**src/rtl/stack_unit_if.sv**
```systemverilog
// Command/data bundle between the Datapath/Controller and the operand stack.
interface stack_unit_if #(
  parameter int unsigned WIDTH = 8,
  parameter int unsigned DEPTH = 16
);
  localparam int unsigned PTR_W = $clog2(DEPTH) + 1;

  logic             push;
  logic             pop;
  logic             tos;
  logic             clr;
  logic [WIDTH-1:0] d_in;
  logic [WIDTH-1:0] d_out;
  logic             d_valid;
  logic             empty;
  logic             full;
  logic [PTR_W-1:0] count;
  logic             ovf;
  logic             unf;
  logic             cmd_err;

  modport master (
    output push, pop, tos, clr, d_in,
    input  d_out, d_valid, empty, full, count, ovf, unf, cmd_err
  );

  modport slave (
    input  push, pop, tos, clr, d_in,
    output d_out, d_valid, empty, full, count, ovf, unf, cmd_err
  );
endinterface

```
**src/rtl/stack_unit.sv**
```systemverilog
// Operand stack: register-array storage, pointer management, registered
// top-of-stack read and sticky overflow/underflow/command-conflict flags.
module stack_unit #(
  parameter int unsigned WIDTH = 8,
  parameter int unsigned DEPTH = 16
) (
  input  logic         clk,
  input  logic         rst,
  stack_unit_if.slave  bus
);
  localparam int unsigned PTR_W = $clog2(DEPTH) + 1;
  localparam int unsigned IDX_W = PTR_W - 1;
  localparam logic [PTR_W-1:0] SP_FULL = PTR_W'(DEPTH);

  logic [WIDTH-1:0] mem_q [DEPTH];
  logic [PTR_W-1:0] sp_q, sp_d;
  logic [WIDTH-1:0] d_out_q, d_out_d;
  logic             d_valid_q, d_valid_d;
  logic             ovf_q, ovf_d;
  logic             unf_q, unf_d;
  logic             cmd_err_q, cmd_err_d;
  logic             wr_en_c;
  logic             multi_c;
  logic             empty_c;
  logic             full_c;
  logic [IDX_W-1:0] wr_idx_c;
  logic [IDX_W-1:0] rd_idx_c;

  assign empty_c  = (sp_q == '0);
  assign full_c   = (sp_q == SP_FULL);
  assign multi_c  = (bus.push & bus.pop) | (bus.push & bus.tos) | (bus.pop & bus.tos);
  assign wr_idx_c = sp_q[IDX_W-1:0];
  assign rd_idx_c = IDX_W'(sp_q - PTR_W'(1));

  // Prioritised command decode: clr, conflict, then push/pop/tos.
  always_comb begin
    sp_d      = sp_q;
    d_out_d   = d_out_q;
    d_valid_d = 1'b0;
    ovf_d     = ovf_q;
    unf_d     = unf_q;
    cmd_err_d = cmd_err_q;
    wr_en_c   = 1'b0;
    if (bus.clr) begin
      sp_d      = '0;
      ovf_d     = 1'b0;
      unf_d     = 1'b0;
      cmd_err_d = 1'b0;
    end else if (multi_c) begin
      cmd_err_d = 1'b1;
    end else if (bus.push) begin
      if (full_c) begin
        ovf_d = 1'b1;
      end else begin
        wr_en_c = 1'b1;
        sp_d    = sp_q + PTR_W'(1);
      end
    end else if (bus.pop) begin
      if (empty_c) begin
        unf_d = 1'b1;
      end else begin
        d_out_d   = mem_q[rd_idx_c];
        sp_d      = sp_q - PTR_W'(1);
        d_valid_d = 1'b1;
      end
    end else if (bus.tos) begin
      if (empty_c) begin
        unf_d = 1'b1;
      end else begin
        d_out_d   = mem_q[rd_idx_c];
        d_valid_d = 1'b1;
      end
    end
  end

  // Control and status registers; async reset aborts any command in flight.
  always_ff @(posedge clk or negedge rst) begin
    if (!rst) begin
      sp_q      <= '0;
      d_out_q   <= '0;
      d_valid_q <= 1'b0;
      ovf_q     <= 1'b0;
      unf_q     <= 1'b0;
      cmd_err_q <= 1'b0;
    end else begin
      sp_q      <= sp_d;
      d_out_q   <= d_out_d;
      d_valid_q <= d_valid_d;
      ovf_q     <= ovf_d;
      unf_q     <= unf_d;
      cmd_err_q <= cmd_err_d;
    end
  end

  // Storage array; contents deliberately not reset, write gated off during reset.
  always_ff @(posedge clk) begin
    if (wr_en_c && rst) begin
      mem_q[wr_idx_c] <= bus.d_in;
    end
  end

  assign bus.d_out   = d_out_q;
  assign bus.d_valid = d_valid_q;
  assign bus.empty   = empty_c;
  assign bus.full    = full_c;
  assign bus.count   = sp_q;
  assign bus.ovf     = ovf_q;
  assign bus.unf     = unf_q;
  assign bus.cmd_err = cmd_err_q;
endmodule
```
**src/flat_wrapper.sv**
```systemverilog
// flat-port wrapper written by rule: the top's interface ports become plain ports
module stack_unit_flat 
#(
  parameter int unsigned WIDTH = 8,
  parameter int unsigned DEPTH = 16
)
  (clk, rst, bus_push, bus_pop, bus_tos, bus_clr, bus_d_in, bus_d_out, bus_d_valid, bus_empty, bus_full, bus_count, bus_ovf, bus_unf, bus_cmd_err);
  stack_unit_if #(.WIDTH(WIDTH), .DEPTH(DEPTH)) bus_i ();
  input  logic clk;
  input  logic rst;
  input wire logic [$bits(bus_i.push)-1:0] bus_push;
  input wire logic [$bits(bus_i.pop)-1:0] bus_pop;
  input wire logic [$bits(bus_i.tos)-1:0] bus_tos;
  input wire logic [$bits(bus_i.clr)-1:0] bus_clr;
  input wire logic [$bits(bus_i.d_in)-1:0] bus_d_in;
  output wire logic [$bits(bus_i.d_out)-1:0] bus_d_out;
  output wire logic [$bits(bus_i.d_valid)-1:0] bus_d_valid;
  output wire logic [$bits(bus_i.empty)-1:0] bus_empty;
  output wire logic [$bits(bus_i.full)-1:0] bus_full;
  output wire logic [$bits(bus_i.count)-1:0] bus_count;
  output wire logic [$bits(bus_i.ovf)-1:0] bus_ovf;
  output wire logic [$bits(bus_i.unf)-1:0] bus_unf;
  output wire logic [$bits(bus_i.cmd_err)-1:0] bus_cmd_err;
  assign bus_i.push = bus_push;
  assign bus_i.pop = bus_pop;
  assign bus_i.tos = bus_tos;
  assign bus_i.clr = bus_clr;
  assign bus_i.d_in = bus_d_in;
  assign bus_d_out = bus_i.d_out;
  assign bus_d_valid = bus_i.d_valid;
  assign bus_empty = bus_i.empty;
  assign bus_full = bus_i.full;
  assign bus_count = bus_i.count;
  assign bus_ovf = bus_i.ovf;
  assign bus_unf = bus_i.unf;
  assign bus_cmd_err = bus_i.cmd_err;
  stack_unit #(.WIDTH(WIDTH), .DEPTH(DEPTH)) u_core (.clk(clk), .rst(rst), .bus(bus_i));
endmodule
```
**config.mk**
```make
export PLATFORM = ihp-sg13g2
export DESIGN_NAME = stack_unit_flat
export DESIGN_NICKNAME = d
export VERILOG_FILES = /design/src/rtl/stack_unit_if.sv /design/src/rtl/stack_unit.sv /design/src/flat_wrapper.sv
export SDC_FILE = /design/constraint.sdc
export NUM_CORES = 1
export LEC_CHECK = 0
export BUFFER_PORTS_ARGS = -buffer_cell sg13g2_buf_2
export CAP_MARGIN = 20
export CORE_MARGIN = 20
export CORE_UTILIZATION = 25
export CTS_CLUSTER_DIAMETER = 60
export DETAILED_ROUTE_END_ITERATION = 7
export GPL_TIMING_DRIVEN = 1
export PLACE_DENSITY_LB_ADDON = 0.1
export SETUP_SLACK_MARGIN = 0.15
export SLEW_MARGIN = 5
export SYNTH_ARGS = -nofsm -noshare
export SYNTH_HDL_FRONTEND = slang
export SYNTH_SLANG_ARGS = --single-unit
```
**constraint.sdc**
```tcl
create_clock -name clk -period 1.09 [get_ports clk]
set_input_delay 0.109 -clock clk [delete_from_list [all_inputs] [get_ports clk]]
set_output_delay 0.109 -clock clk [all_outputs]
set_load 0.01 [all_outputs]
```
==> results.txt, run 1 <==
Avg Inst Size Synth -> 23.1 um^2
DIE AREA -> 0.0701 mm^2
die height -> 265 um
largest family of logic cells by synthesized area -> multiplexers
post-synthesis register bit count -> 145
CP cell instances -> buf_8, nor4_2, buf_1, buf_1, buf_1, a221oi_1, buf_2, buf_1, xnor2_1, nor2_1
final wirelength -> 27.0 mm
Clock Path Buffers -> 3
n_diodes -> 0
CTS tree -> done
layout-stage area growth over the synthesis result -> 34.7%
crit path DAT -> 1.47 ns
global-route wire length before repair -> 40.5 mm
Final Wtd Congestion -> 0.471
Taps Inserted -> 0
synthesized area -> 0.0126 mm^2
Multi-input gate area -> 0.00497 mm^2
Final Hold Fails -> 0
H-tree levels -> 5
Slew Viols, Final -> 0
top-level I/O count -> 33
Synth Instances -> 547
Initial Util -> 0.257
via count of the first global-routing pass -> 5368
area leader, netlist -> dfrbpq_1
pins over their fanout limit -> 1
number of max-cap violations -> 0
First-pass DRT Iterations -> 4
yosys warns -> 1
Yosys cell types -> 36
path category of the worst min-delay check -> primary input to async pin
startpoint class of the critical path -> flip-flop
most used cell, CP -> buf_1
Critical Path RT -> 1.33 ns
Least-Margin Pin Slew -> 0.283 ns
Final setup viols -> 107
share of cells above drive strength 1 -> 0.226
root buf cell -> buf_8
r2r setup slk -> -0.14 ns
Port-buffer cells -> 32
die width -> 265 um
Tmin final -> 1.23 ns
CP max stage delay -> 0.24 ns
hpwl dp -> 19.9 mm
mux contribution to synthesized area -> 0.245
fin area -> 0.0170 mm^2
status -> complete, but fails checks
Clock Sinks -> 145
Register Area -> 0.00711 mm^2
largest net degree at the start of global routing -> 17
drc violations -> 0
Skew-Pair Late Insertion Delay -> 0.37 ns
Post-DP Area -> 0.0146 mm^2
Pwr Total -> 15.4 mW
most common cell after layout, fill and taps aside -> mux2_1
crit path from -> u_core.bus.count[1]
Hold Slack -> 0.0618 ns
routed len/inst -> 30.9 um
clk slew on worst S/H paths -> 0.03 ns
failing checks -> fanout limit, setup timing
Max-Slew Margin vs Limit -> 0.887
row count -> 58
FMAX -> 816 MHz
Final WS setup -> -0.136 ns
drt via density -> 5.54
Simple-Gate Fraction of Synth Area -> 0.0631
Setup crit end kind -> flip-flop
r2r startpoint -> u_core.bus.count[1]
clk_skew -> 0.00373 ns
initial antenna violation count -> 0
worst path bufs/invs -> 6
post-route ant nets -> 0
final period utilization -> 1.12
grt ovf -> 0
PD cells -> 906 mW/mm^2
worst reg2reg endpoint -> u_core.bus.count[0]
Static Leakage -> 2130 nW
Top Family by Delay on Critical Path -> buffers and inverters
CTS Buf Count -> 49
XOR/XNOR share of the synthesized area -> 0.0103
Slowest cell on crit path -> dfrbpq_2
Crit Path Category -> flip-flop to flip-flop
Filler cells -> 3108
Max rail drop VDD -> 8.12 mV
Synth top area share -> 0.563
Initial DRC Count -> 175
via count -> 4833
worst r2r path cells -> 10
most frequent cells in the layout -> mux2_1, dfrbpq_1, tiehi, buf_1, buf_8
RSZ-0062 raised after global routing -> yes
synth top area cells -> dfrbpq_1, mux2_1, a22oi_1
total track usage -> 0.0523
Core Area -> 0.0491 mm^2
Levels on crit path -> 10
final-stage net count -> 873
Seq/Total Area, Yosys -> 0.563
Critical Path Sink -> u_core.bus.count[0]
Compound-Gate Fraction of Synth Area -> 0.0647
crit-path max FO -> 7
-- worst reg2reg max path, delay by kind of cell (launching register included) --
kind	cells	stage delay, ns
flops	1	0.24
compound gates	1	0.06
buf+inv	6	0.52
simple gates	2	0.19
xor+xnor	1	0.08
-- power breakdown --
group | internal, mW | switching (mW)
clock | 4.39 | 1.96
sequential | 7.63 | 0.120
combinational | 0.713 | 0.584
total | 12.7 | 2.66
-- how the worst min path moves through the flow --
stage / from / to / slack [ns] / depth (start not counted)
finish: rst / u_core.bus.count[2] / 0.06 / 2
detailed placement: u_core.bus.ovf / u_core.bus.ovf / 0.27 / 2
global placement: u_core.bus.unf / u_core.bus.unf / 0.28 / 2
CTS: rst / u_core.bus.count[2] / 0.04 / 2
floorplan: rst / u_core.bus.cmd_err / 0.21 / 0
global route: rst / u_core.bus.count[2] / 0.05 / 2
-- per-layer routing --
layer	track usage	wire (um)
Metal4	0	77
Metal2	0.121	14100
Metal5	0	0
Metal3	0.0911	12800
-- cell type report --
| class | count | share of cell area |
|---|---|---|
| timing repair buffer | 196 | 0.140 |
| inverter | 3 | 0.00128 |
| clock inverter | 15 | 0.00480 |
| sequential | 145 | 0.418 |
| clock buffer | 49 | 0.0885 |
| multi-input combinational | 336 | 0.292 |
| tie | 128 | 0.0546 |
-- kinds of logic (layout without fill, tap and decap cells) --
group	after synthesis	count (layout)
AOI/OAI and AO/OA	76	76
xor gates and xnor gates	9	9
buffers and inverters	65	263
DFF	145	145
muxes	164	164
other	1	128
and+or+nand+nor	87	87
-- synth_stat cells (all sizes together) --
cell type and count:
xor2 5, or2 4, nor2b 1, a221oi 14, inv 3, nand3b 3, mux4 6, a21oi 17
a22oi 27, buf 62, and3 2, tiehi 1, o21ai 17, or3 1, xnor2 4, and2 5
dfrbpq 145, nor4 3, a21o 1, nand2b 10, and4 1, mux2 158, nor3 7, nand3 8
nand2 14, nor2 28
-- timing repair --
item                       4_1_cts  5_1_grt
hold buffers                     7        0
pin swaps                       17       14
setup endpoints to repair      146      148
gates resized for setup         44       24
hold endpoints to repair        14        0
setup buffers                   19       16
cloned                           0        0
-- registers in the layout (all words and copies together) (netlist names) --
name and cells:
u_core.bus.d_out 8, u_core.bus.ovf 1, u_core.mem_q 128, u_core.bus.cmd_err 1
u_core.bus.unf 1, u_core.bus.d_valid 1, u_core.bus.count 5
-- through the flow --
stage | setup TNS, ns | setup WS, ns | std cells | util
after floorplan | -0.527 | -0.0689 | 674 | -
after global placement | -13.43 | -0.166 | 766 | 0.297
after detailed placement | -13.68 | -0.186 | 766 | 0.297
after CTS | -5.33 | -0.173 | 856 | 0.341
after global routing | -15.65 | -0.225 | 872 | 0.346
final | -6.04 | -0.136 | 872 | 0.346
Note: power is estimated with default switching activity, not from simulation.
==> run 2: changes to the inputs <==
--- a/config.mk
+++ b/config.mk
@@ -7,7 +7,7 @@
 export LEC_CHECK = 0
 export BUFFER_PORTS_ARGS = -buffer_cell sg13g2_buf_2
 export CAP_MARGIN = 20
-export CORE_MARGIN = 20
+export CORE_MARGIN = 18
 export CORE_UTILIZATION = 25
 export CTS_CLUSTER_DIAMETER = 60
 export DETAILED_ROUTE_END_ITERATION = 7
==> results.txt, run 2 (synthesis results as in run 1) <==
status -> complete, but fails checks
failing checks -> fanout limit, setup timing
Crit Path Category -> flip-flop to output pin
drc violations -> 0 (unchanged)
Switching Share -> 0.170 (-0.00287)
Final Hold Fails -> 0 (unchanged)
pre-CTS WS -> -0.191 ns (-0.00508 ns)
Skew-Pair Late Insertion Delay -> 0.37 ns (about the same)
Static Leakage -> 2180 nW (+2.4%)
r2r setup slk -> -0.14 ns (about the same)
layout-stage area growth over the synthesis result -> 38.8%
number of max-cap violations -> 0 (unchanged)
max reg flops -> 128 (unchanged)
drt via density -> 5.64 (+1.7%)
Sw Pwr -> 2.64 mW (-1.1%)
startpoint class of the critical path -> flip-flop
Worst Hold Depth -> 2
Critical Path RT -> 0.98 ns (-0.35 ns)
die width -> 261 um (-1.5%)
HP Start -> bus_d_in[1]
Worst Hold End -> u_core.mem_q[11][1]
grt ovf -> 0 (unchanged)
Power Internal -> 12.9 mW (+0.96%)
fin area -> 0.0175 mm^2 (+3.1%)
worst r2r path cells -> 9 (-1)
via count of the first global-routing pass -> 5411 (+0.80%)
Post-DP Area -> 0.0147 mm^2 (+0.77%)
crit-path max FO -> 3 (-4)
Final setup viols -> 125 (+17%)
DIE AREA -> 0.0680 mm^2 (-3.0%)
Max rail drop VDD -> 22.2 mV (+170%)
routed len/inst -> 31.2 um (+0.83%)
Final Wtd Congestion -> 0.470 (-0.28%)
Taps Inserted -> 0 (unchanged)
Hold Slack -> 0.0253 ns (-0.0364 ns)
CTS Buf Count -> 49 (unchanged)
Final WS setup -> -0.158 ns (-0.0221 ns)
path category of the worst min-delay check -> primary input to flip-flop
final wirelength -> 27.2 mm (+0.72%)
Setup crit end kind -> output pin
Max-Slew Margin vs Limit -> 0.888 (+0.00151)
pins over their fanout limit -> 1 (unchanged)
n_diodes -> 0 (unchanged)
clk_skew -> 0.00616 ns (+0.00243 ns)
Clock Sinks -> 145 (unchanged)
worst reg2reg endpoint -> u_core.bus.d_out[4]
final period utilization -> 1.15 (+0.0203)
die height -> 261 um (-1.5%)
final-stage net count -> 872 (-0.11%)
Seq pwr share -> 0.501 (-0.002)
clk slew on worst S/H paths -> 0.03 ns (about the same)
crit path DAT -> 1.14 ns (-0.33 ns)
dpl cells -> 767 (+0.13%)
largest net degree at the start of global routing -> 17 (unchanged)
FMAX -> 801 MHz (-1.8%)
most common cell after layout, fill and taps aside -> mux2_1
Clock power frac -> 0.407 (-0.005)
Tmin final -> 1.25 ns (+0.0221 ns)
Most flops, register -> u_core.mem_q
Pwr Total -> 15.5 mW (+0.61%)
Initial Util -> 0.253 (-0.00435)
PD cells -> 884 mW/mm^2 (-2.4%)
Initial DRC Count -> 155 (-11%)
First-pass DRT Iterations -> 4 (unchanged)
hpwl dp -> 20.1 mm (+0.88%)
row count -> 59 (+1.7%)
Non-Filler Instances -> 871 (-0.11%)
CTS tree -> done
most frequent cells in the layout -> mux2_1, dfrbpq_1, tiehi, buf_8, buf_1
Clock Path Buffers -> 3 (unchanged)
total track usage -> 0.0537 (+0.00145)
RSZ-0062 raised after global routing -> yes
Core Area -> 0.0500 mm^2 (+1.7%)
H-tree levels -> 5 (unchanged)
share of cells above drive strength 1 -> 0.248 (+0.0221)
Port-buffer cells -> 32 (unchanged)
global-route wire length before repair -> 40.6 mm (+0.28%)
via count -> 4909 (+1.6%)
root buf cell -> buf_8
combinational power share -> 0.092 (+0.008)
r2r startpoint -> u_core.bus.count[1]
Least-Margin Pin Slew -> 0.280 ns (-0.00378 ns)
Slew Viols, Final -> 0 (unchanged)
initial antenna violation count -> 0 (unchanged)
post-route ant nets -> 0 (unchanged)
top-level I/O count -> 33 (unchanged)
==> run 2: changes by cell type in the layout (fill, tap and decap cells not counted), moves of 4 or more <==
cell | before | now
buf_16 | 18 | 27
a21oi_1 | 10 | 14
buf_1 | 83 | 63
buf_8 | 74 | 86
a21oi_2 | 7 | 3
==> run 2: stage by stage <==
stage,setup TNS [ns],utilization
floorplan,-0.527,-
global placement,-10.08,0.294
detailed placement,-9.87,0.294
CTS,-7.67,0.340
global route,-15.26,0.351
finish,-6.14,0.351
==> run 2: layout make-up <==
cell class / count / area, um^2
Inverter: 3 / 21.8
Sequential cell: 145 / 7110
Fill cell: 3106 / 32500
Multi-Input combinational cell: 336 / 4960
Tie cell: 128 / 929
Timing Repair Buffer: 195 / 2910
Clock inverter: 15 / 81.6
Clock buffer: 49 / 1500
==> run 2: worst max path at each step <==
| stage | startpoint | end | depth (start not counted) |
|---|---|---|---|
| 2_1_floorplan | u_core.bus.count[1] | u_core.bus.d_out[6] | 11 |
| 3_3_place_gp | u_core.bus.count[1] | u_core.mem_q[11][4] | 6 |
| 3_5_place_dp | u_core.bus.count[1] | u_core.mem_q[11][7] | 6 |
| 4_1_cts | u_core.bus.count[1] | bus_full | 6 |
| 5_1_grt | u_core.bus.count[1] | bus_full | 6 |
| 6_report | u_core.bus.count[1] | bus_full | 6 |
==> run 2: power groups by stage <==
| stage | combinational, mW | clock, mW | sequential [mW] |
|---|---|---|---|
| floorplan | 0.670 | 0 | 7.79 |
| global placement | 1.10 | 0 | 7.81 |
| detailed placement | 1.10 | 0 | 7.82 |
| CTS | 1.31 | 6.40 | 7.76 |
| global route | 1.56 | 6.65 | 7.78 |
| finish | 1.43 | 6.31 | 7.76 |
==> run 2: routing by layer <==
layer	routed length, um	vias up	GRT usage
Metal5	0	-	0
Metal4	588	0	0
Metal3	12300	46	0.0895
Metal2	14200	2274	0.130
Metal1	-	2589	-
==> run 2: worst max-delay path, cell delays in order, from the launching register on <==
cell      delay, ns
dfrbpq_2       0.20
buf_8          0.09
buf_8          0.08
nor4_2         0.11
buf_1          0.11
and2_1         0.10
buf_2          0.09
==> run 2: timing repair <==
item	4_1_cts	5_1_grt
gates resized for setup	54	41
setup buffers	23	11
endpoints found under the hold margin	18	0
gates cloned	0	0
pin swaps	27	34
setup endpoints to repair	149	151
hold buffers	6	0
==> run 3: changes to the inputs <==
--- a/config.mk
+++ b/config.mk
@@ -12,7 +12,9 @@
 export CTS_CLUSTER_DIAMETER = 60
 export DETAILED_ROUTE_END_ITERATION = 7
 export GPL_TIMING_DRIVEN = 1
-export PLACE_DENSITY_LB_ADDON = 0.1
+export MAX_ROUTING_LAYER = Metal4
+export PLACE_DENSITY = 0.49
+export RECOVER_POWER = 25
 export SETUP_SLACK_MARGIN = 0.15
 export SLEW_MARGIN = 5
 export SYNTH_ARGS = -nofsm -noshare
==> results.txt, run 3 (synthesis results as in run 1) <==
status -> complete, but fails checks
failing checks -> fanout limit, setup timing
Slowest cell on crit path -> dfrbpq_2
Final Hold Fails -> 0 (unchanged)
most common cell after layout, fill and taps aside -> mux2_1
Sw Pwr -> 2.67 mW (+1.3%)
final wirelength -> 25.6 mm (-5.8%)
Slew Viols, Final -> 0 (unchanged)
Clock power frac -> 0.412 (+0.005)
routed len/inst -> 29.7 um (-4.7%)
root buf cell -> buf_8
max reg flops -> 128 (unchanged)
PD cells -> 893 mW/mm^2 (+0.98%)
DIE AREA -> 0.0680 mm^2 (unchanged)
Final WS setup -> -0.109 ns (+0.0490 ns)
FMAX -> 834 MHz (+4.1%)
Seq pwr share -> 0.503 (+0.002)
largest net degree at the start of global routing -> 17 (unchanged)
initial antenna violation count -> 0 (unchanged)
clk slew on worst S/H paths -> 0.03 ns (about the same)
RSZ-0062 raised after global routing -> yes
Max-Slew Margin vs Limit -> 0.893 (+0.00467)
share of cells above drive strength 1 -> 0.250 (+0.00172)
global-route wire length before repair -> 38.8 mm (-4.3%)
Hold Slack -> 0.0989 ns (+0.0735 ns)
Non-Filler Instances -> 861 (-1.1%)
First-pass DRT Iterations -> 5 (+1)
Clock Sinks -> 145 (unchanged)
Least-Margin Pin Slew -> 0.268 ns (-0.0117 ns)
n_diodes -> 0 (unchanged)
H-tree levels -> 5 (unchanged)
Core Area -> 0.0500 mm^2 (unchanged)
Util after Layout -> 0.346 (-0.00454)
Final setup viols -> 22 (-82%)
drt via density -> 5.63 (-0.14%)
pins over their fanout limit -> 1 (unchanged)
Setup TNS -> -0.915 ns (+5.23 ns)
top-level I/O count -> 33 (unchanged)
worst path bufs/invs -> 3 (-1)
die height -> 261 um (unchanged)
CP max stage delay -> 0.23 ns (+0.03 ns)
dpl cells -> 762 (-0.65%)
via count -> 4846 (-1.3%)
most frequent cells in the layout -> mux2_1, dfrbpq_1, tiehi, buf_8, buf_1
pre-CTS WS -> -0.192 ns (-0.00115 ns)
total track usage -> 0.0703 (+0.0166)
combinational power share -> 0.086 (-0.006)
die width -> 261 um (unchanged)
Tmin final -> 1.20 ns (-0.0490 ns)
hpwl dp -> 18.4 mm (-8.6%)
Most flops, register -> u_core.mem_q
final period utilization -> 1.10 (-0.0450)
Switching Share -> 0.173 (+0.00281)
Max rail drop VDD -> 9.79 mV (-56%)
Final Wtd Congestion -> 0.592 (+26%)
most used cell, CP -> buf_8
Crit Path Category -> flip-flop to flip-flop
Taps Inserted -> 0 (unchanged)
layout-stage area growth over the synthesis result -> 37.0%
Power Internal -> 12.8 mW (-0.67%)
final-stage net count -> 862 (-1.1%)
row count -> 59 (unchanged)
Initial DRC Count -> 168 (+8.4%)
Port-buffer cells -> 32 (unchanged)
crit-path max FO -> 8 (+5)
path category of the worst min-delay check -> primary input to flip-flop
CTS Buf Count -> 49 (unchanged)
drc violations -> 0 (unchanged)
Static Leakage -> 2180 nW (about the same)
grt ovf -> 0 (unchanged)
Skew-Pair Late Insertion Delay -> 0.37 ns (about the same)
CTS tree -> done
Clock Path Buffers -> 3 (unchanged)
CP cell instances -> buf_2, nor2b_1, buf_8, buf_8, a221oi_1, a21oi_1, o21ai_1, nand3_1
via count of the first global-routing pass -> 5414 (+0.055%)
startpoint class of the critical path -> flip-flop
post-route ant nets -> 0 (unchanged)
Critical Path RT -> 1.33 ns (+0.35 ns)
Top Family by Delay on Critical Path -> compound AO/OA/AOI/OAI gates
crit path DAT -> 1.44 ns (+0.30 ns)
clk_skew -> 0.00500 ns (-0.00116 ns)
number of max-cap violations -> 0 (unchanged)
Initial Util -> 0.253 (unchanged)
Setup crit end kind -> flip-flop
run 3: changes by cell type in the layout (fill, tap and decap cells not counted), sizes merged:
cell / before / now
dlygate4sd3: 6 / 8
buf: 238 / 226
run 3: path summary, 6_finish.rpt:
kind | startpoint | to | slack (ns) | cells after the start
worst max-delay path | u_core.bus.count[1] | u_core.bus.d_out[2] | -0.11 | 8
worst min-delay path | bus_push | u_core.bus.cmd_err | 0.1 | 4
worst max register to register | u_core.bus.count[1] | u_core.bus.d_out[2] | -0.11 | 8
worst min register to register | u_core.bus.ovf | u_core.bus.ovf | 0.28 | 2
max in group asynchronous | rst | u_core.bus.d_out[7] | 0.41 | 4
min in group asynchronous | rst | u_core.bus.count[3] | 0.12 | 2
run 3: area by class of cell:
class                      instances  area, um^2
tie                              128         929
clock inverter                    15        81.6
timing repair buffer             185        2650
inverter                           3        21.8
sequential                       145        7110
clock buffer                      49        1500
fill                            3150       32700
multi-input combinational        336        5000
run 3: stage by stage:
| step | power, mW | instance area (um^2) |
|---|---|---|
| 6_report | 15.4 | 17300 |
| 5_1_grt | 15.9 | 17300 |
| 4_1_cts | 15.4 | 16900 |
| 3_5_place_dp | 8.87 | 14500 |
| 3_3_place_gp | 8.87 | 14500 |
| 2_1_floorplan | 8.46 | 13700 |
run 3: power by group through the flow:
stage          Clock (mW)  Sequential (mW)  Combinational (mW)
6_report             6.36             7.76                1.33
5_1_grt              6.69             7.80                1.45
3_3_place_gp            0             7.83                1.05
3_5_place_dp            0             7.83                1.05
2_1_floorplan           0             7.79               0.670
4_1_cts              6.44             7.77                1.23
run 3: what timing repair did:
item / in CTS / in global routing
pin swaps: 21 / 9
endpoints found under the setup margin: 149 / 150
hold buffers: 8 / 0
setup buffers: 20 / 7
endpoints found under the hold margin: 15 / 0
resized for setup: 72 / 34
run 3: worst min-delay path: stages:
cell and delay, ns:
buf_2 0.07, buf_1 0.09, o21ai_1 0.10, a21oi_1 0.05
run 3: layer usage:
layer	routed length (um)	vias up	global-route usage	share of wire
Metal5	0	-	-	0
Metal4	329	0	0.000190	0.013
Metal3	12300	42	0.0895	0.48
Metal2	13000	2230	0.116	0.51
Metal1	-	2574	-	-
